This design was run with a modified .lib file in place of the original IHP SG13G2 PDK's. Gate delays, capacitances and power were changed (see the excerpt below), so these are not the results of the original IHP SG13G2. The PDK's .lef, .gds and wire RC files are unchanged.

[src/rtl/exc_ctrl_pkg.sv]
// ============================================================================
// exc_ctrl_pkg : shared types and cause codes for the LEGv8 exception block
// Rev 1.0
// ============================================================================
`default_nettype none

package exc_ctrl_pkg;

   localparam int ESTATUS_W = 4;
   localparam int NSRC_MAX  = 14;

   localparam logic [ESTATUS_W-1:0] ESTATUS_NONE     = 4'h0;
   localparam logic [ESTATUS_W-1:0] ESTATUS_IOPC     = 4'h1;
   localparam logic [ESTATUS_W-1:0] ESTATUS_IRQ_BASE = 4'h2;

   typedef enum logic [1:0] {
      IDLE    = 2'd0,
      REQ     = 2'd1,
      SERVICE = 2'd2
   } state_e;

   // A single-source encoder still needs a one-bit index.
   function automatic int idx_width(input int n);
      return (n > 1) ? $clog2(n) : 1;
   endfunction

endpackage

`default_nettype wire

[src/rtl/exc_prio_enc.sv]
// ============================================================================
// exc_prio_enc : lowest-index-first priority encoder (valid + index)
// Rev 1.0
// ============================================================================
`default_nettype none

module exc_prio_enc
   import exc_ctrl_pkg::*;
#(
   parameter int N     = 4,
   parameter int IDX_W = idx_width(N)
) (
   input  logic [N-1:0]     req_i,
   output logic             valid_o,
   output logic [IDX_W-1:0] index_o
);

   // Scan downward so the lowest set index is the last one written.
   always_comb begin
      valid_o = 1'b0;
      index_o = '0;
      for (int i = N - 1; i >= 0; i--) begin
         if (req_i[i]) begin
            valid_o = 1'b1;
            index_o = IDX_W'(i);
         end
      end
   end

endmodule

`default_nettype wire

[src/rtl/exc_controller.sv]
// ============================================================================
// exc_controller : exception/interrupt requester for the LEGv8 core
// (Exc/EStatus/ExcAck/ERet handshake). Optional macro: EXC_IRQ_MASK_EN.
// Rev 1.0
// ============================================================================
`default_nettype none

module exc_controller
   import exc_ctrl_pkg::*;
#(
   parameter int NSRC = 4
) (
   input  logic                 clk,
   input  logic                 reset,
   input  logic [NSRC-1:0]      irq,
`ifdef EXC_IRQ_MASK_EN
   input  logic [NSRC-1:0]      irq_mask,
`endif
   input  logic                 invalid_op,
   input  logic                 ExcAck,
   input  logic                 ERet,
   output logic                 Exc,
   output logic [ESTATUS_W-1:0] EStatus,
   output logic                 in_service,
   output logic [NSRC-1:0]      pending,
   output logic                 double_fault
);

   localparam int IDX_W = idx_width(NSRC);

   state_e                 state_q, state_d;
   logic [ESTATUS_W-1:0]   estatus_q, estatus_d;
   logic [NSRC-1:0]        irq_q;
   logic [NSRC-1:0]        pending_q, pending_d;
   logic                   dfault_q, dfault_d;

   logic [NSRC-1:0]        w_edge;
   logic [NSRC-1:0]        w_eligible;
   logic [NSRC-1:0]        w_clr;
   logic                   w_sel_valid;
   logic [IDX_W-1:0]       w_sel_idx;

   assign w_edge = irq & ~irq_q;

`ifdef EXC_IRQ_MASK_EN
   assign w_eligible = pending_q & ~irq_mask;
`else
   assign w_eligible = pending_q;
`endif

   exc_prio_enc #(
      .N     (NSRC),
      .IDX_W (IDX_W)
   ) u_prio (
      .req_i   (w_eligible),
      .valid_o (w_sel_valid),
      .index_o (w_sel_idx)
   );

   always_comb begin
      state_d   = state_q;
      estatus_d = estatus_q;
      dfault_d  = dfault_q;
      w_clr     = '0;

      case (state_q)
         IDLE: begin
            if (invalid_op) begin
               state_d   = REQ;
               estatus_d = ESTATUS_IOPC;
            end else if (w_sel_valid) begin
               state_d   = REQ;
               estatus_d = ESTATUS_IRQ_BASE + ESTATUS_W'(w_sel_idx);
               for (int i = 0; i < NSRC; i++) begin
                  w_clr[i] = (w_sel_idx == IDX_W'(i));
               end
            end
         end
         REQ: begin
            if (ExcAck) begin
               state_d = SERVICE;
            end
            if (invalid_op) begin
               dfault_d = 1'b1;
            end
         end
         SERVICE: begin
            if (ERet) begin
               state_d   = IDLE;
               estatus_d = ESTATUS_NONE;
            end
            if (invalid_op) begin
               dfault_d = 1'b1;
            end
         end
         default: begin
            state_d   = IDLE;
            estatus_d = ESTATUS_NONE;
         end
      endcase

      // A fresh edge re-arms a source even if it was taken this cycle.
      pending_d = (pending_q & ~w_clr) | w_edge;
   end

   always_ff @(posedge clk) begin
      if (reset) begin
         state_q   <= IDLE;
         estatus_q <= ESTATUS_NONE;
         pending_q <= '0;
         dfault_q  <= 1'b0;
         irq_q     <= irq;
      end else begin
         state_q   <= state_d;
         estatus_q <= estatus_d;
         pending_q <= pending_d;
         dfault_q  <= dfault_d;
         irq_q     <= irq;
      end
   end

   assign Exc          = (state_q == REQ);
   assign in_service   = (state_q == SERVICE);
   assign EStatus      = estatus_q;
   assign pending      = pending_q;
   assign double_fault = dfault_q;

endmodule

`default_nettype wire

[config.mk]
export PLATFORM = ihp-sg13g2
export DESIGN_NAME = exc_controller
export DESIGN_NICKNAME = d
export VERILOG_FILES = /design/src/rtl/exc_ctrl_pkg.sv /design/src/rtl/exc_prio_enc.sv /design/src/rtl/exc_controller.sv
export SDC_FILE = /design/constraint.sdc
export NUM_CORES = 1
export LEC_CHECK = 0
export BUFFER_PORTS_ARGS = -buffer_cell sg13g2_buf_2
export CAP_MARGIN = 20
export CORE_AREA = 24 24 87 90
export CTS_BUF_LIST = sg13g2_buf_8
export DETAILED_ROUTE_END_ITERATION = 8
export DIE_AREA = 0 0 111 114
export LIB_FILES = /design/modified/sg13g2_stdcell_typ_1p20V_25C.lib
export MAX_ROUTING_LAYER = Metal4
export PLACE_DENSITY = 0.53
export SLEW_MARGIN = 10
export SYNTH_ARGS = -nofsm -noshare
export SYNTH_HDL_FRONTEND = slang
export SYNTH_SLANG_ARGS = --single-unit
[constraint.sdc]
create_clock -name clk -period 1.4 [get_ports clk]
set_clock_uncertainty 0.2 [all_clocks]
set_input_delay 0.14 -clock clk [delete_from_list [all_inputs] [get_ports clk]]
set_output_delay 0.14 -clock clk [all_outputs]
set_load 0.01 [all_outputs]
[ihp-sg13g2_excerpts/config.mk]
# Excerpt of ihp-sg13g2/config.mk
# A value set with ?= is a default, which the design's own settings replace.
export DONT_USE_CELLS += \
sg13g2_lgcp_1 \
sg13g2_sighold \
sg13g2_slgcp_1 \
sg13g2_dfrbp_2
export IO_PLACER_V ?= Metal2
export IO_PLACER_H ?= Metal3
export MIN_ROUTING_LAYER    ?= Metal2
export MAX_ROUTING_LAYER    ?= Metal5
[ihp-sg13g2_excerpts/tech.lef]
# Excerpt of ihp-sg13g2/lef/sg13g2_tech.lef
LAYER Metal2
  TYPE ROUTING ;
  DIRECTION VERTICAL ;
  PITCH 0.48 ;
  WIDTH 0.20 ;
END Metal2
LAYER Metal3
  TYPE ROUTING ;
  DIRECTION HORIZONTAL ;
  PITCH 0.42 ;
  WIDTH 0.20 ;
END Metal3
LAYER Metal4
  TYPE ROUTING ;
  DIRECTION VERTICAL ;
  PITCH 0.48 ;
  WIDTH 0.20 ;
END Metal4
LAYER Metal5
  TYPE ROUTING ;
  DIRECTION HORIZONTAL ;
  PITCH 0.42 ;
  WIDTH 0.20 ;
END Metal5
# Excerpt of ihp-sg13g2/lef/sg13g2_stdcell.lef
SITE CoreSite
  CLASS CORE ;
  SIZE 0.48 BY 3.78 ;
END CoreSite
[ihp-sg13g2_excerpts/setRC.tcl]
# Excerpt of ihp-sg13g2/setRC.tcl
# Resistance in kohm and capacitance in pF, per um of wire. Final timing uses extracted values instead.
set_layer_rc -layer Metal2 -resistance 2.53519E-03 -capacitance 1.69121E-04
set_layer_rc -layer Metal3 -resistance 1.54329E-03 -capacitance 1.82832E-04
set_layer_rc -layer Metal4 -resistance 6.31424E-04 -capacitance 1.66454E-04
set_layer_rc -layer Metal5 -resistance 6.84051E-04 -capacitance 8.57431E-05
set_wire_rc -signal -resistance 2.07259E-03 -capacitance 1.73072E-04
set_wire_rc -clock -resistance 2.48603E-03 -capacitance 1.44812E-04
[ihp-sg13g2_excerpts/modified/cells.lib]
/* Modified .lib (not the original IHP SG13G2 values) */
/* An excerpt, not the whole library; the values are the modified ones that the flow read. Cells:
   for some kinds of gate, the type with the most instances after synthesis of run 1. It also covers
   part of the worst setup path after layout of run 1. Delay tables are given for some arcs of that
   path, cut to the rows and columns near its slews and loads. Of an arc's conditions, only those
   that set its delay on the path are kept. The other tables are samples, cut to their first index
   points. Everything else is left out. */
/* /design/modified/sg13g2_stdcell_typ_1p20V_25C.lib (modified) */
library (sg13g2_stdcell_typ_1p20V_25C) {
  delay_model : table_lookup;
  capacitive_load_unit (1,pf);
  leakage_power_unit : "1pW";
  time_unit : "1ns";
  voltage_unit : "1V";
  nom_voltage : 1.2;
  power_lut_template (POWER_7x7ds1) {
    variable_1 : input_transition_time;
    variable_2 : total_output_net_capacitance;
  }
  lu_table_template (TIMING_DELAY_7x7ds1) {
    variable_1 : input_net_transition;
    variable_2 : total_output_net_capacitance;
  }
  power_lut_template (passive_POWER_7x1ds1) {
    variable_1 : input_transition_time;
  }
  cell (sg13g2_a21o_2) {
    area : 14.5152;
    pin (X) {
      direction : "output";
      function : "((A1*A2)+B1)";
      timing () {
        related_pin : "A2";
        timing_sense : positive_unate;
        timing_type : combinational;
        when : "!B1";
        cell_rise (TIMING_DELAY_7x7ds1) {
          index_1 ("0.0966, 0.174");
          index_2 ("0.001, 0.0468, 0.078");
          values ( \
            "0.189959, 0.309207, 0.376738", \
            "0.229075, 0.350466, 0.418273" \
          );
        }
      }
    }
    pin (A1) {
      direction : "input";
      capacitance : 0.00284076;
      rise_capacitance : 0.00280735;
      fall_capacitance : 0.00287417;
    }
    pin (A2) {
      direction : "input";
      capacitance : 0.00283453;
      rise_capacitance : 0.00286106;
      fall_capacitance : 0.002808;
    }
    pin (B1) {
      direction : "input";
      capacitance : 0.00269356;
      rise_capacitance : 0.00273936;
      fall_capacitance : 0.00264775;
    }
  }
  cell (sg13g2_a21oi_1) {
    area : 9.072;
    cell_leakage_power : 80.1339;
    pin (Y) {
      direction : "output";
      function : "!((A1*A2)+B1)";
    }
    pin (A1) {
      direction : "input";
      capacitance : 0.00295364;
      rise_capacitance : 0.0029262;
      fall_capacitance : 0.00298108;
    }
    pin (A2) {
      direction : "input";
      capacitance : 0.0029885;
      rise_capacitance : 0.0030339;
      fall_capacitance : 0.0029431;
    }
    pin (B1) {
      direction : "input";
      capacitance : 0.00282072;
      rise_capacitance : 0.00288982;
      fall_capacitance : 0.00275163;
    }
  }
  cell (sg13g2_buf_1) {
    area : 7.2576;
    cell_leakage_power : 127.968;
    pin (X) {
      direction : "output";
      function : "A";
      timing () {
        related_pin : "A";
        timing_sense : positive_unate;
        timing_type : combinational;
        cell_rise (TIMING_DELAY_7x7ds1) {
          index_1 ("0.0186, 0.0966, 0.174");
          index_2 ("0.001, 0.0234, 0.039");
          values ( \
            "0.0487069, 0.113009, 0.155713", \
            "0.0813148, 0.146243, 0.189017", \
            "0.101712, 0.167363, 0.210056" \
          );
        }
      }
    }
    pin (A) {
      direction : "input";
      capacitance : 0.00174281;
      rise_capacitance : 0.0017654;
      fall_capacitance : 0.00172022;
    }
  }
  cell (sg13g2_dfrbpq_1) {
    area : 48.9888;
    cell_leakage_power : 336.941;
    pin (Q) {
      direction : "output";
      function : "IQ";
      timing () {
        related_pin : "CLK";
        timing_sense : non_unate;
        timing_type : rising_edge;
        cell_rise (TIMING_DELAY_7x7ds1) {
          index_1 ("0.0186, 0.0966");
          index_2 ("0.001, 0.0234");
          values ( \
            "0.179759, 0.254789", \
            "0.222965, 0.298657" \
          );
        }
      }
    }
    pin (CLK) {
      direction : "input";
      capacitance : 0.0025758;
      rise_capacitance : 0.0027615;
      fall_capacitance : 0.00235916;
      internal_power () {
        rise_power (passive_POWER_7x1ds1) {
          index_1 ("0.0186, 0.0966");
          values ( \
            "0.00894791, 0.00863501" \
          );
        }
      }
    }
    pin (D) {
      direction : "input";
      capacitance : 0.00132025;
      rise_capacitance : 0.00131086;
      fall_capacitance : 0.00132964;
    }
    pin (RESET_B) {
      direction : "input";
      capacitance : 0.00473059;
      rise_capacitance : 0.00473983;
      fall_capacitance : 0.00472289;
    }
    ff (IQ,IQN) {
      clear : "RESET_B'";
      clocked_on : "CLK";
      next_state : "D";
    }
  }
  cell (sg13g2_inv_1) {
    area : 5.4432;
    cell_leakage_power : 83.7943;
    pin (Y) {
      direction : "output";
      function : "!(A)";
      timing () {
        related_pin : "A";
        timing_sense : negative_unate;
        timing_type : combinational;
        cell_rise (TIMING_DELAY_7x7ds1) {
          index_1 ("0.0186, 0.0966");
          index_2 ("0.001, 0.0234, 0.039");
          values ( \
            "0.0250889, 0.103574, 0.156327", \
            "0.0485967, 0.155402, 0.210257" \
          );
        }
      }
    }
    pin (A) {
      direction : "input";
      capacitance : 0.0025807;
      rise_capacitance : 0.00262728;
      fall_capacitance : 0.00253414;
    }
  }
  cell (sg13g2_nand2b_1) {
    area : 9.072;
    cell_leakage_power : 156.914;
    pin (Y) {
      direction : "output";
      function : "!(!A_N*B)";
      timing () {
        related_pin : "A_N";
        timing_sense : positive_unate;
        timing_type : combinational;
        cell_rise (TIMING_DELAY_7x7ds1) {
          index_1 ("0.0186, 0.0966");
          index_2 ("0.001, 0.0234, 0.039");
          values ( \
            "0.0651124, 0.146954, 0.201355", \
            "0.106801, 0.189356, 0.243991" \
          );
        }
      }
      internal_power () {
        related_pin : "B";
        rise_power (POWER_7x7ds1) {
          index_1 ("0.0186, 0.0966");
          index_2 ("0.001, 0.0234");
          values ( \
            "0.00238338, 0.00256201", \
            "0.00221461, 0.00240813" \
          );
        }
      }
    }
    pin (A_N) {
      direction : "input";
      capacitance : 0.00172648;
      rise_capacitance : 0.00174952;
      fall_capacitance : 0.00170344;
    }
    pin (B) {
      direction : "input";
      capacitance : 0.00232953;
      rise_capacitance : 0.00242066;
      fall_capacitance : 0.00223842;
    }
  }
  cell (sg13g2_nor2_1) {
    area : 7.2576;
    cell_leakage_power : 108.63;
    pin (Y) {
      direction : "output";
      function : "!(A+B)";
    }
    pin (A) {
      direction : "input";
      capacitance : 0.00234132;
      rise_capacitance : 0.00231938;
      fall_capacitance : 0.00236327;
    }
    pin (B) {
      direction : "input";
      capacitance : 0.00224768;
      rise_capacitance : 0.00230443;
      fall_capacitance : 0.00219091;
    }
  }
  cell (sg13g2_nor2b_2) {
    area : 12.7008;
    pin (Y) {
      direction : "output";
      function : "!(A+!B_N)";
      timing () {
        related_pin : "B_N";
        timing_sense : positive_unate;
        timing_type : combinational;
        cell_rise (TIMING_DELAY_7x7ds1) {
          index_1 ("0.0966, 0.174");
          index_2 ("0.001, 0.0468, 0.078");
          values ( \
            "0.143398, 0.310116, 0.420918", \
            "0.174451, 0.342144, 0.452903" \
          );
        }
      }
    }
    pin (A) {
      direction : "input";
      capacitance : 0.00436717;
      rise_capacitance : 0.00448754;
      fall_capacitance : 0.0042468;
    }
    pin (B_N) {
      direction : "input";
      capacitance : 0.00206396;
      rise_capacitance : 0.00209827;
      fall_capacitance : 0.00202966;
    }
  }
  cell (sg13g2_o21ai_1) {
    area : 9.072;
    cell_leakage_power : 168.431;
    pin (Y) {
      direction : "output";
      function : "!((A1+A2)*B1)";
      timing () {
        related_pin : "A1";
        timing_sense : negative_unate;
        timing_type : combinational;
        cell_fall (TIMING_DELAY_7x7ds1) {
          index_1 ("0.0186, 0.0966");
          index_2 ("0.001, 0.0234");
          values ( \
            "0.0481964, 0.147039", \
            "0.0761407, 0.183617" \
          );
        }
      }
      internal_power () {
        related_pin : "B1";
        rise_power (POWER_7x7ds1) {
          index_1 ("0.0186, 0.0966, 0.174");
          index_2 ("0.001, 0.0234, 0.039");
          values ( \
            "0.00155353, 0.00202463, 0.00201764", \
            "0.00141284, 0.00180812, 0.00184387", \
            "0.00154886, 0.00167542, 0.0018005" \
          );
        }
      }
    }
    pin (A1) {
      direction : "input";
      capacitance : 0.0023938;
      rise_capacitance : 0.00245957;
      fall_capacitance : 0.00232803;
    }
    pin (A2) {
      direction : "input";
      capacitance : 0.00237183;
      rise_capacitance : 0.00250455;
      fall_capacitance : 0.0022391;
    }
    pin (B1) {
      direction : "input";
      capacitance : 0.00227884;
      rise_capacitance : 0.00234273;
      fall_capacitance : 0.00221494;
    }
  }
  cell (sg13g2_or3_2) {
    area : 14.5152;
    cell_leakage_power : 126.085;
    pin (X) {
      direction : "output";
      function : "(A+B+C)";
      timing () {
        related_pin : "A";
        timing_sense : positive_unate;
        timing_type : combinational;
        cell_rise (TIMING_DELAY_7x7ds1) {
          index_1 ("0.0186, 0.0966");
          index_2 ("0.001, 0.0468, 0.078");
          values ( \
            "0.0781921, 0.155532, 0.201656", \
            "0.124157, 0.202239, 0.248229" \
          );
        }
      }
    }
    pin (A) {
      direction : "input";
      capacitance : 0.00232712;
      rise_capacitance : 0.00233458;
      fall_capacitance : 0.00231965;
    }
    pin (B) {
      direction : "input";
      capacitance : 0.00226939;
      rise_capacitance : 0.0023007;
      fall_capacitance : 0.00223807;
    }
    pin (C) {
      direction : "input";
      capacitance : 0.00215704;
      rise_capacitance : 0.0022455;
      fall_capacitance : 0.00206858;
    }
  }
  cell (sg13g2_tiehi) {
    area : 7.2576;
    cell_leakage_power : 40.0656;
    pin (L_HI) {
      direction : "output";
      function : "1";
    }
  }
}
(results with the modified .lib)
Use of the excerpt's cells after synthesis of run 1
{ "synth_cell_usage": {"columns": ["lib_cell", "count", "total_area_um2"], "rows": [
  ["dfrbpq_1", 14, 685.8],
  ["o21ai_1", 7, 63.5],
  ["nand2b_1", 6, 54.4],
  ["a21oi_1", 5, 45.4],
  ["inv_1", 5, 27.2],
  ["nor2_1", 4, 29.0],
  ["nor2b_2", 3, 38.1],
  ["buf_1", 2, 14.5],
  ["a21o_2", 1, 14.5],
  ["or3_2", 1, 14.5],
  ["tiehi", 1, 7.3],
  ["other types (9)", 12, 132.3],
  ["all cells", 61, 1126.6]
]} }

Slew, load and delay along the final worst setup path of run 1
Loads are pin plus wire capacitance. Wire resistance can move a delay away from a plain table lookup.
{ "layout_path_start": {"kind": "register to register", "launch_clock_arrival_ns": 0.1208} }
{ "layout_arcs": {"columns": ["lib_cell", "arc", "edges", "input_wire_delay_ns", "input_transition_ns", "fanout", "output_load_pF", "arc_delay_ns"], "rows": [
  ["dfrbpq_1", "CLK to Q", "rise to rise", 0.0000, 0.0275, 5, 0.0203, 0.2491],
  ["nor2b_2", "B_N to Y", "rise to rise", 0.0002, 0.1030, 4, 0.0151, 0.1972],
  ["a21o_2", "A2 to X", "rise to rise", 0.0001, 0.1041, 3, 0.0153, 0.2310],
  ["o21ai_1", "A1 to Y", "rise to fall", 0.0002, 0.0733, 1, 0.0068, 0.0947],
  ["a21oi_2", "A1 to Y", "fall to rise", 0.0001, 0.0640, 1, 0.0047, 0.1047]
]} }
{ "layout_path_end": {"arrival_time_ns": 0.9982, "t_required_ns": 1.1682, "slack_ns": 0.1700} }

(results with the modified .lib)
==> flow_metrics.env, run 1 <==
export IMPL_coreArea_sq_mm=0.00380
export IMPL_worst_endpoint_arrival_ns=1.00
export IMPL_die_height_um=114
export IMPL_timing_final_hold_violations=0
export IMPL_clk_pin_slew_worst_paths_ns=0.03
export IMPL_relative_max_transition_margin=0.913
export IMPL_final_common_cell="buf_2"
export IMPL_die_w_um=111
export IMPL_drc=0
export IMPL_initial_core_util=0.296
export IMPL_drive_gt1_frac=0.306
export IMPL_via_count_of_the_first_global_routing_pass=524
export IMPL_syn_instance_count=61
export IMPL_core_rowCount=16
export IMPL_max_cap_violations=0
export IMPL_path_class="reg2reg"
export IMPL_totalPowerFinal_mw=0.833
export IMPL_timing_setup_tns_ns=0
export IMPL_final_nets=109
export IMPL_place_detailed_hpwl_um=1720
export IMPL_floorplan_die_area_sq_mm=0.0127
export IMPL_fin_worst_hold_slack_ns=0.0129
export IMPL_critPathCaptureType="register"
export IMPL_antenna_violating_nets_post_route=0
export IMPL_maximum_number_of_pins_on_one_net_before_global_route_repair=8
export IMPL_hold_depth=2
export IMPL_h_tree_depth=1
export IMPL_avg_wl_per_cell_um=21.3
export IMPL_slew_violations=0
export IMPL_achievable_clock_frequency_mhz=813
export IMPL_max_vdd_ir_drop_mv=10.1
export IMPL_setup_violations_final=0
export IMPL_min_delay_start="reset"
export IMPL_cell_count_of_the_worst_reg_to_reg_path=4
export IMPL_timing_rr_end="EStatus[2]$_SDFFE_PP0P_"
export IMPL_p_leak_nw=107
export IMPL_yosys_warnings=1
export IMPL_gr_overflow_total=0
export IMPL_diodes=0
export IMPL_detailedRoute_firstPassIterationCount=3
export IMPL_layout_area_overhead_vs_synth_pct=34.3
export IMPL_stdcell_count=98
export IMPL_place_port_buffers=18
export IMPL_syn_cell_area_sq_mm=0.00113
export IMPL_drv_fanout=0
export IMPL_syn_mean_instance_area_sq_um=18.5
export IMPL_reg2reg_setup_slack_ns=0.17
export IMPL_outcome="finished, final reports clean"
export IMPL_worst_endpoint_required_ns=1.17
export IMPL_most_frequent_cells_in_the_layout="18 x buf_2, 14 x dfrbpq_1, 14 x tiehi"
export IMPL_clock_tree_root_cell="buf_8"
export IMPL_placed_cells_incl_taps=91
export IMPL_routed_via_density=4.98
export IMPL_timing_final_crit_period_ns=1.23
export IMPL_max_clock_path_buffers=2
export IMPL_reg_to_reg_startpoint="state_q[1]$_SDFFE_PP0P_"
export IMPL_whs_endpoint="pending[2]$_SDFF_PP0_"
export IMPL_yosys_register_bits=14
export IMPL_cts_inserted_buffers=3
export IMPL_fin_area_sq_mm=0.00151
export IMPL_finalWeightedCongestion=0.589
export IMPL_crit_path_max_fanout=5
export IMPL_worstSetupStartpoint="state_q[1]$_SDFFE_PP0P_"
export IMPL_all_layer_gr_usage=0.0340
export IMPL_worst_pin_slew_ns=0.219
export IMPL_number_of_well_tap_cells_placed=0
export IMPL_wirelength_um=2090
export IMPL_placedInstanceArea_sq_mm=0.00138
export IMPL_antenna_found_initial=0
export IMPL_cts_tree="done"
export IMPL_drt_iter0_drc=33
export IMPL_yosysSeqAreaShare=0.609
export IMPL_cp_start_kind="register"
export IMPL_finalCritPeriodShare=0.879
export IMPL_pin_count=20
export IMPL_rsz0062_at_grt="false"
export IMPL_hold_class="in2reg"
export IMPL_worst_skew_pair_late_latency_ns=0.12
export IMPL_ys_types=20
export IMPL_routed_via_count=488
export IMPL_grt_first_pass_wirelength_um=3170
export IMPL_total_power_per_unit_cell_area_mw_per_mm2=550
export IMPL_cts_sinks=14
-- stage by stage --
| step | setup WS (ns) | utilization |
|---|---|---|
| after floorplan | 0.254 | - |
| after global placement | 0.189 | 0.362 |
| after detailed placement | 0.191 | 0.362 |
| after CTS | 0.183 | 0.398 |
| after global routing | 0.110 | 0.398 |
| final | 0.170 | 0.398 |
-- power breakdown --
group          switching [mW]  internal, mW
combinational          0.0445        0.0530
sequential             0.0105         0.462
clock                  0.0784         0.185
total                   0.133         0.699
-- state kept, by name, summed over array words and instances (netlist names) --
signal / count
state_q: 2
pending: 4
double_fault: 1
irq_q: 4
EStatus: 3
-- area by class of cell --
cell class | instances | area, sq um
fillers | 257 | 2290
flip-flops and latches | 14 | 686
repair buffers | 23 | 236
multi-input cells | 38 | 385
inverters | 5 | 27.2
clock buffers | 3 | 70.8
tie cells | 15 | 109
-- critical path, cell delays in order, from the launching register on --
cell and delay, ns:
dfrbpq_1 0.25, nor2b_2 0.20, a21o_2 0.23, o21ai_1 0.09, a21oi_2 0.10
-- Yosys cell counts (all sizes together) --
library cell	number	share of area
a21o	1	0.013
a21oi	7	0.066
a221oi	1	0.013
a22oi	3	0.029
buf	2	0.013
dfrbpq	14	0.61
inv	5	0.024
nand2b	6	0.048
nor2	5	0.035
nor2b	4	0.042
nor3	1	0.0081
o21ai	7	0.056
or2	2	0.018
or3	1	0.013
tiehi	1	0.0064
tielo	1	0.0064
-- logic make-up after synthesis --
kind of cell / Yosys count / synth area share
AOI/OAI and AO/OA: 19 / 0.177
and+or+nand+nor: 19 / 0.164
DFF: 14 / 0.609
buffers and inverters: 7 / 0.0370
other: 2 / 0.0129
-- worst max-delay path by stage --
stage | endpoint | slack (ns) | cells past startpoint
after floorplan | EStatus[1]$_SDFFE_PP0P_ | 0.25 | 4
after global placement | EStatus[2]$_SDFFE_PP0P_ | 0.19 | 4
after detailed placement | EStatus[2]$_SDFFE_PP0P_ | 0.19 | 4
after CTS | EStatus[2]$_SDFFE_PP0P_ | 0.18 | 4
after global routing | EStatus[2]$_SDFFE_PP0P_ | 0.11 | 4
final | EStatus[2]$_SDFFE_PP0P_ | 0.17 | 4
-- layer usage --
| layer | up-vias | global-route usage | wire, um |
|---|---|---|---|
| Metal1 | 277 | - | - |
| Metal2 | 207 | 0.0605 | 1160 |
| Metal3 | 4 | 0.0395 | 920 |
| Metal4 | 0 | 0 | 13 |
| Metal5 | - | - | 0 |
-- timing repair --
| item | CTS | global route |
|---|---|---|
| gates resized for setup | 0 | 0 |
| hold endpoints to repair | 4 | 0 |
| hold buffers | 4 | 0 |
| endpoints found under the setup margin | 0 | 0 |
| setup buffers | 0 | 0 |
(Power assumes the default switching activity.)
==> inputs of run 2 (changes only) <==
--- a/config.mk
+++ b/config.mk
@@ -7,13 +7,13 @@
 export LEC_CHECK = 0
 export BUFFER_PORTS_ARGS = -buffer_cell sg13g2_buf_2
 export CAP_MARGIN = 20
-export CORE_AREA = 24 24 87 90
+export CORE_MARGIN = 24
+export CORE_UTILIZATION = 24
 export CTS_BUF_LIST = sg13g2_buf_8
 export DETAILED_ROUTE_END_ITERATION = 8
-export DIE_AREA = 0 0 111 114
 export LIB_FILES = /design/modified/sg13g2_stdcell_typ_1p20V_25C.lib
 export MAX_ROUTING_LAYER = Metal4
-export PLACE_DENSITY = 0.53
+export PLACE_DENSITY = 0.46
 export SLEW_MARGIN = 10
 export SYNTH_ARGS = -nofsm -noshare
 export SYNTH_HDL_FRONTEND = slang
(results with the modified .lib)
==> flow_metrics.env, run 2 (synthesis gave the netlist of run 1 again) <==
export IMPL_cts_tree="done"
export IMPL_via_count_of_the_first_global_routing_pass=527
export IMPL_floorplan_die_area_sq_mm=0.0136
export IMPL_h_tree_depth=1
export IMPL_final_common_cell="buf_2"
export IMPL_rsz0062_at_grt="false"
export IMPL_p_leak_nw=133
export IMPL_postCtsHoldBufs=4
export IMPL_final_nets=109
export IMPL_clk_pin_slew_worst_paths_ns=0.03
export IMPL_routed_via_count=462
export IMPL_relative_max_transition_margin=0.927
export IMPL_drc=0
export IMPL_all_layer_gr_usage=0.0319
export IMPL_critPathCaptureType="register"
export IMPL_cts_inserted_buffers=3
export IMPL_worst_skew_pair_late_latency_ns=0.12
export IMPL_antenna_violating_nets_post_route=0
export IMPL_worst_endpoint_arrival_ns=0.98
export IMPL_failed_checks="negative hold slack"
export IMPL_max_clock_path_buffers=2
export IMPL_grt_first_pass_wirelength_um=3300
export IMPL_diodes=0
export IMPL_cts_sinks=14
export IMPL_slew_violations=0
export IMPL_clock_tree_root_cell="buf_8"
export IMPL_most_frequent_cells_in_the_layout="18 x buf_2, 14 x dfrbpq_1, 14 x tiehi"
export IMPL_utilization=0.345
export IMPL_achievable_clock_frequency_mhz=828
export IMPL_finalWeightedCongestion=0.599
export IMPL_worst_pin_slew_ns=0.183
export IMPL_finalCritPeriodShare=0.862
export IMPL_number_of_well_tap_cells_placed=0
export IMPL_pin_count=20
export IMPL_fill_cells=301
export IMPL_cp_start_kind="register"
export IMPL_stdcell_count=98
export IMPL_cp_cell_sequence="nor2b_2 -> a21o_2 -> o21ai_1 -> a21oi_2"
export IMPL_max_stage_delay_ns=0.24
export IMPL_detailedRoute_firstPassIterationCount=3
export IMPL_layout_area_overhead_vs_synth_pct=34.3
export IMPL_place_port_buffers=18
export IMPL_hold_class="in2reg"
export IMPL_core_rowCount=17
export IMPL_postCtsResizedCells=0
export IMPL_avg_wl_per_cell_um=20.9
export IMPL_total_power_per_unit_cell_area_mw_per_mm2=554
export IMPL_critPathSlowestCell="dfrbpq_1"
export IMPL_cts_setup_buffers=0
export IMPL_place_detailed_hpwl_um=1700
export IMPL_drt_iter0_drc=20
export IMPL_drive_gt1_frac=0.306
export IMPL_max_vdd_ir_drop_mv=1.04
export IMPL_maximum_number_of_pins_on_one_net_before_global_route_repair=8
export IMPL_setup_violations_final=0
export IMPL_reg2reg_setup_slack_ns=0.19
export IMPL_drv_fanout=0
export IMPL_coreArea_sq_mm=0.00438
export IMPL_gr_overflow_total=0
export IMPL_timing_setup_tns_ns=0
export IMPL_worst_endpoint_required_ns=1.17
export IMPL_outcome="finished with violations"
export IMPL_crit_path_max_fanout=5
export IMPL_placed_cells_incl_taps=91
export IMPL_die_w_um=117
export IMPL_antenna_found_initial=0
export IMPL_initial_core_util=0.257
export IMPL_timing_final_crit_period_ns=1.21
export IMPL_max_cap_violations=0
export IMPL_die_height_um=117
export IMPL_fin_worst_hold_slack_ns=-0.00215
export IMPL_path_class="reg2reg"
export IMPL_wirelength_um=2050
export IMPL_routed_via_density=4.71
export IMPL_timing_final_hold_violations=1
run 2: cell counts in the layout (fill, tap and decap cells not counted):
No cell type changed its count.
run 2: path summary, 6_finish.rpt:
kind / start / end / cells after the start
worst max-delay path: state_q[1]$_SDFFE_PP0P_ / EStatus[1]$_SDFFE_PP0P_ / 4
worst min-delay path: reset / pending[2]$_SDFF_PP0_ / 2
worst max register to register: state_q[1]$_SDFFE_PP0P_ / EStatus[1]$_SDFFE_PP0P_ / 4
worst min register to register: EStatus[0]$_SDFFE_PP0P_ / EStatus[0]$_SDFFE_PP0P_ / 2
run 2: final cells by class:
| type | instances | area, sq um | area share |
|---|---|---|---|
| Clock buffer | 3 | 70.8 | 0.0468 |
| Inverter | 5 | 27.2 | 0.0180 |
| Multi-Input combinational cell | 38 | 385 | 0.254 |
| Sequential cell | 14 | 686 | 0.453 |
| Tie cell | 15 | 109 | 0.0719 |
| Timing Repair Buffer | 23 | 236 | 0.156 |
run 2: critical path: cells and delay by family, from the launching register on:
kind	cells	cell delay [ns]
flops	1	0.24
compound gates	3	0.41
simple gates	1	0.19
run 2: metal layers:
metal,GRT usage,vias up,wire [um],share of wire
Metal5,-,-,0,0
Metal4,0,0,0,0
Metal3,0.0352,0,855,0.42
Metal1,-,275,-,-
Metal2,0.0595,187,1190,0.58
run 2: where the power goes:
group          internal (mW)  switching (mW)  total (mW)
logic                 0.0530          0.0426      0.0956
clock network          0.185          0.0848       0.270
registers              0.462          0.0106       0.472
total                  0.699           0.138       0.838
run 2: per-stage QoR:
stage          total power, mW  hold slack [ns]  cell area [sq um]  setup WS, ns
3_5_place_dp             0.566           0.0425               1380         0.212
3_3_place_gp             0.566           0.0421               1380         0.190
4_1_cts                  0.853          0.00330               1510         0.189
6_report                 0.838         -0.00215               1510         0.193
5_1_grt                  0.879           0.0178               1510         0.103
2_1_floorplan            0.527          -0.0229               1220         0.254
==> inputs of run 3 (changes only) <==
==> constraint.sdc (replaced) <==
create_clock -name clk -period 1.4 [get_ports clk]
set_clock_uncertainty 0.2 [all_clocks]
set_input_delay 0.35 -clock clk [delete_from_list [all_inputs] [get_ports clk]]
set_output_delay 0.35 -clock clk [all_outputs]
set_load 0.01 [all_outputs]
(results with the modified .lib)
==> flow_metrics.env, run 3 (synthesis gave the netlist of run 1 again) <==
export IMPL_cts_setup_buffers=0
export IMPL_metal4_wirelength_um=0
export IMPL_p_leak_nw=134
export IMPL_cp_start_kind="register"
export IMPL_final_common_cell="buf_2"
export IMPL_drive_gt1_frac=0.319
export IMPL_drv_fanout=0
export IMPL_power_switching_share=0.166
export IMPL_postCtsResizedCells=0
export IMPL_wirelength_um=2040
export IMPL_most_frequent_cells_in_the_layout="18 x buf_2, 14 x dfrbpq_1, 14 x tiehi"
export IMPL_all_layer_gr_usage=0.0303
export IMPL_max_stage_delay_ns=0.25
export IMPL_p_seq_frac=0.568
export IMPL_routed_via_density=4.74
export IMPL_detailedRoute_firstPassIterationCount=2
export IMPL_worstSetupStartpoint="state_q[1]$_SDFFE_PP0P_"
export IMPL_max_clock_path_buffers=2
export IMPL_timing_final_hold_violations=0
export IMPL_layout_area_overhead_vs_synth_pct=28.5
export IMPL_routed_via_count=446
export IMPL_avg_wl_per_cell_um=21.7
export IMPL_achievable_clock_frequency_mhz=816
export IMPL_setup_violations_final=0
export IMPL_hold_class="in2reg"
export IMPL_cp_num_cells=2
export IMPL_place_detailed_hpwl_um=1710
export IMPL_gr_overflow_total=0
export IMPL_worst_endpoint_required_ns=0.85
export IMPL_p_sw_mw=0.138
export IMPL_fin_worst_hold_slack_ns=0.122
export IMPL_grt_first_pass_wirelength_um=3090
export IMPL_postCtsHoldBufs=0
export IMPL_drt_iter0_drc=16
export IMPL_via_count_of_the_first_global_routing_pass=501
export IMPL_initial_core_util=0.257
export IMPL_critPathCaptureType="output port"
export IMPL_place_port_buffers=18
export IMPL_h_tree_depth=1
export IMPL_timing_setup_tns_ns=0
export IMPL_cell_count_of_the_worst_reg_to_reg_path=4
export IMPL_hold_depth=1
export IMPL_core_rowCount=17
export IMPL_relative_max_transition_margin=0.934
export IMPL_die_w_um=117
export IMPL_metal3_wire_length_um=884
export IMPL_antenna_found_initial=0
export IMPL_clock_tree_root_cell="buf_8"
export IMPL_p_clk_frac=0.325
export IMPL_critPathSlowestCell="dfrbpq_1"
export IMPL_number_of_well_tap_cells_placed=0
export IMPL_antenna_violating_nets_post_route=0
export IMPL_die_height_um=117
export IMPL_min_delay_start="irq[3]"
export IMPL_cts_inserted_buffers=3
export IMPL_timing_final_crit_period_ns=1.23
export IMPL_critPathBufInv=1
export IMPL_finalWeightedCongestion=0.599
export IMPL_placed_cells_incl_taps=91
export IMPL_intPower_mw=0.692
export IMPL_crit_path_max_fanout=5
export IMPL_cts_sinks=14
export IMPL_worst_endpoint_arrival_ns=0.68
export IMPL_share_comb_of_total_power=0.106
export IMPL_worst_pin_slew_ns=0.166
export IMPL_max_vdd_ir_drop_mv=3.28
export IMPL_totalPowerFinal_mw=0.830
export IMPL_stdcell_count=94
export IMPL_slew_violations=0
export IMPL_total_power_per_unit_cell_area_mw_per_mm2=573
export IMPL_drt_metal2_wl_um=1150
export IMPL_final_nets=105
export IMPL_coreArea_sq_mm=0.00438
export IMPL_cp_cell_sequence="nor2b_2 -> buf_2"
export IMPL_max_cap_violations=0
export IMPL_rsz0062_at_grt="false"
export IMPL_clk_pin_slew_worst_paths_ns=0.03
export IMPL_outcome="finished, final reports clean"
export IMPL_worst_skew_pair_late_latency_ns=0.12
export IMPL_floorplan_die_area_sq_mm=0.0136
export IMPL_maximum_number_of_pins_on_one_net_before_global_route_repair=8
export IMPL_drc=0
export IMPL_pin_count=20
export IMPL_reg_to_reg_startpoint="state_q[1]$_SDFFE_PP0P_"
export IMPL_worst_path_dominant_cell_family="flip-flops"
export IMPL_cts_tree="done"
export IMPL_finalCritPeriodShare=0.875
export IMPL_diodes=0
export IMPL_path_class="reg2out"
==> run 3: changes by cell type in the layout (fill, tap and decap cells not counted) <==
cell and delta:
dlygate4sd3_1 -4
==> run 3: power groups by stage <==
stage	logic, mW	registers, mW	clock network, mW
3_5_place_dp	0.0901	0.476	0
2_1_floorplan	0.0501	0.477	0
4_1_cts	0.0906	0.472	0.278
5_1_grt	0.100	0.475	0.290
3_3_place_gp	0.0905	0.476	0
6_report	0.0883	0.472	0.270
==> run 3: routing by layer <==
metal	global-route usage	share of wire	vias to the layer above
Metal1	-	-	267
Metal2	0.0544	0.57	179
Metal3	0.0350	0.43	0
Metal4	0	0	0
Metal5	-	0	-
==> run 3: worst paths after layout <==
check,endpoint,slack (ns)
setup / recovery,in_service,0.17
hold / removal,irq_q[3]$_DFF_P_,0.12
setup reg to reg,EStatus[2]$_SDFFE_PP0P_,0.19
hold reg to reg,EStatus[0]$_SDFFE_PP0P_,0.14
==> run 3: area by class of cell <==
class	instances	area, sq um
clock buffer	3	70.8
fill	303	2930
inverter	5	27.2
multi-input combinational	38	385
sequential	14	686
tie	15	109
timing repair buffer	19	171
==> run 3: through the flow <==
stage                     cell area [sq um]  utilization  worst slack (ns)
after CTS                              1450        0.331             0.171
after detailed placement               1380        0.314            0.0606
after global routing                   1450        0.331             0.126
after global placement                 1380        0.314            0.0702
after floorplan                        1220            -             0.201
final                                  1450        0.331             0.175
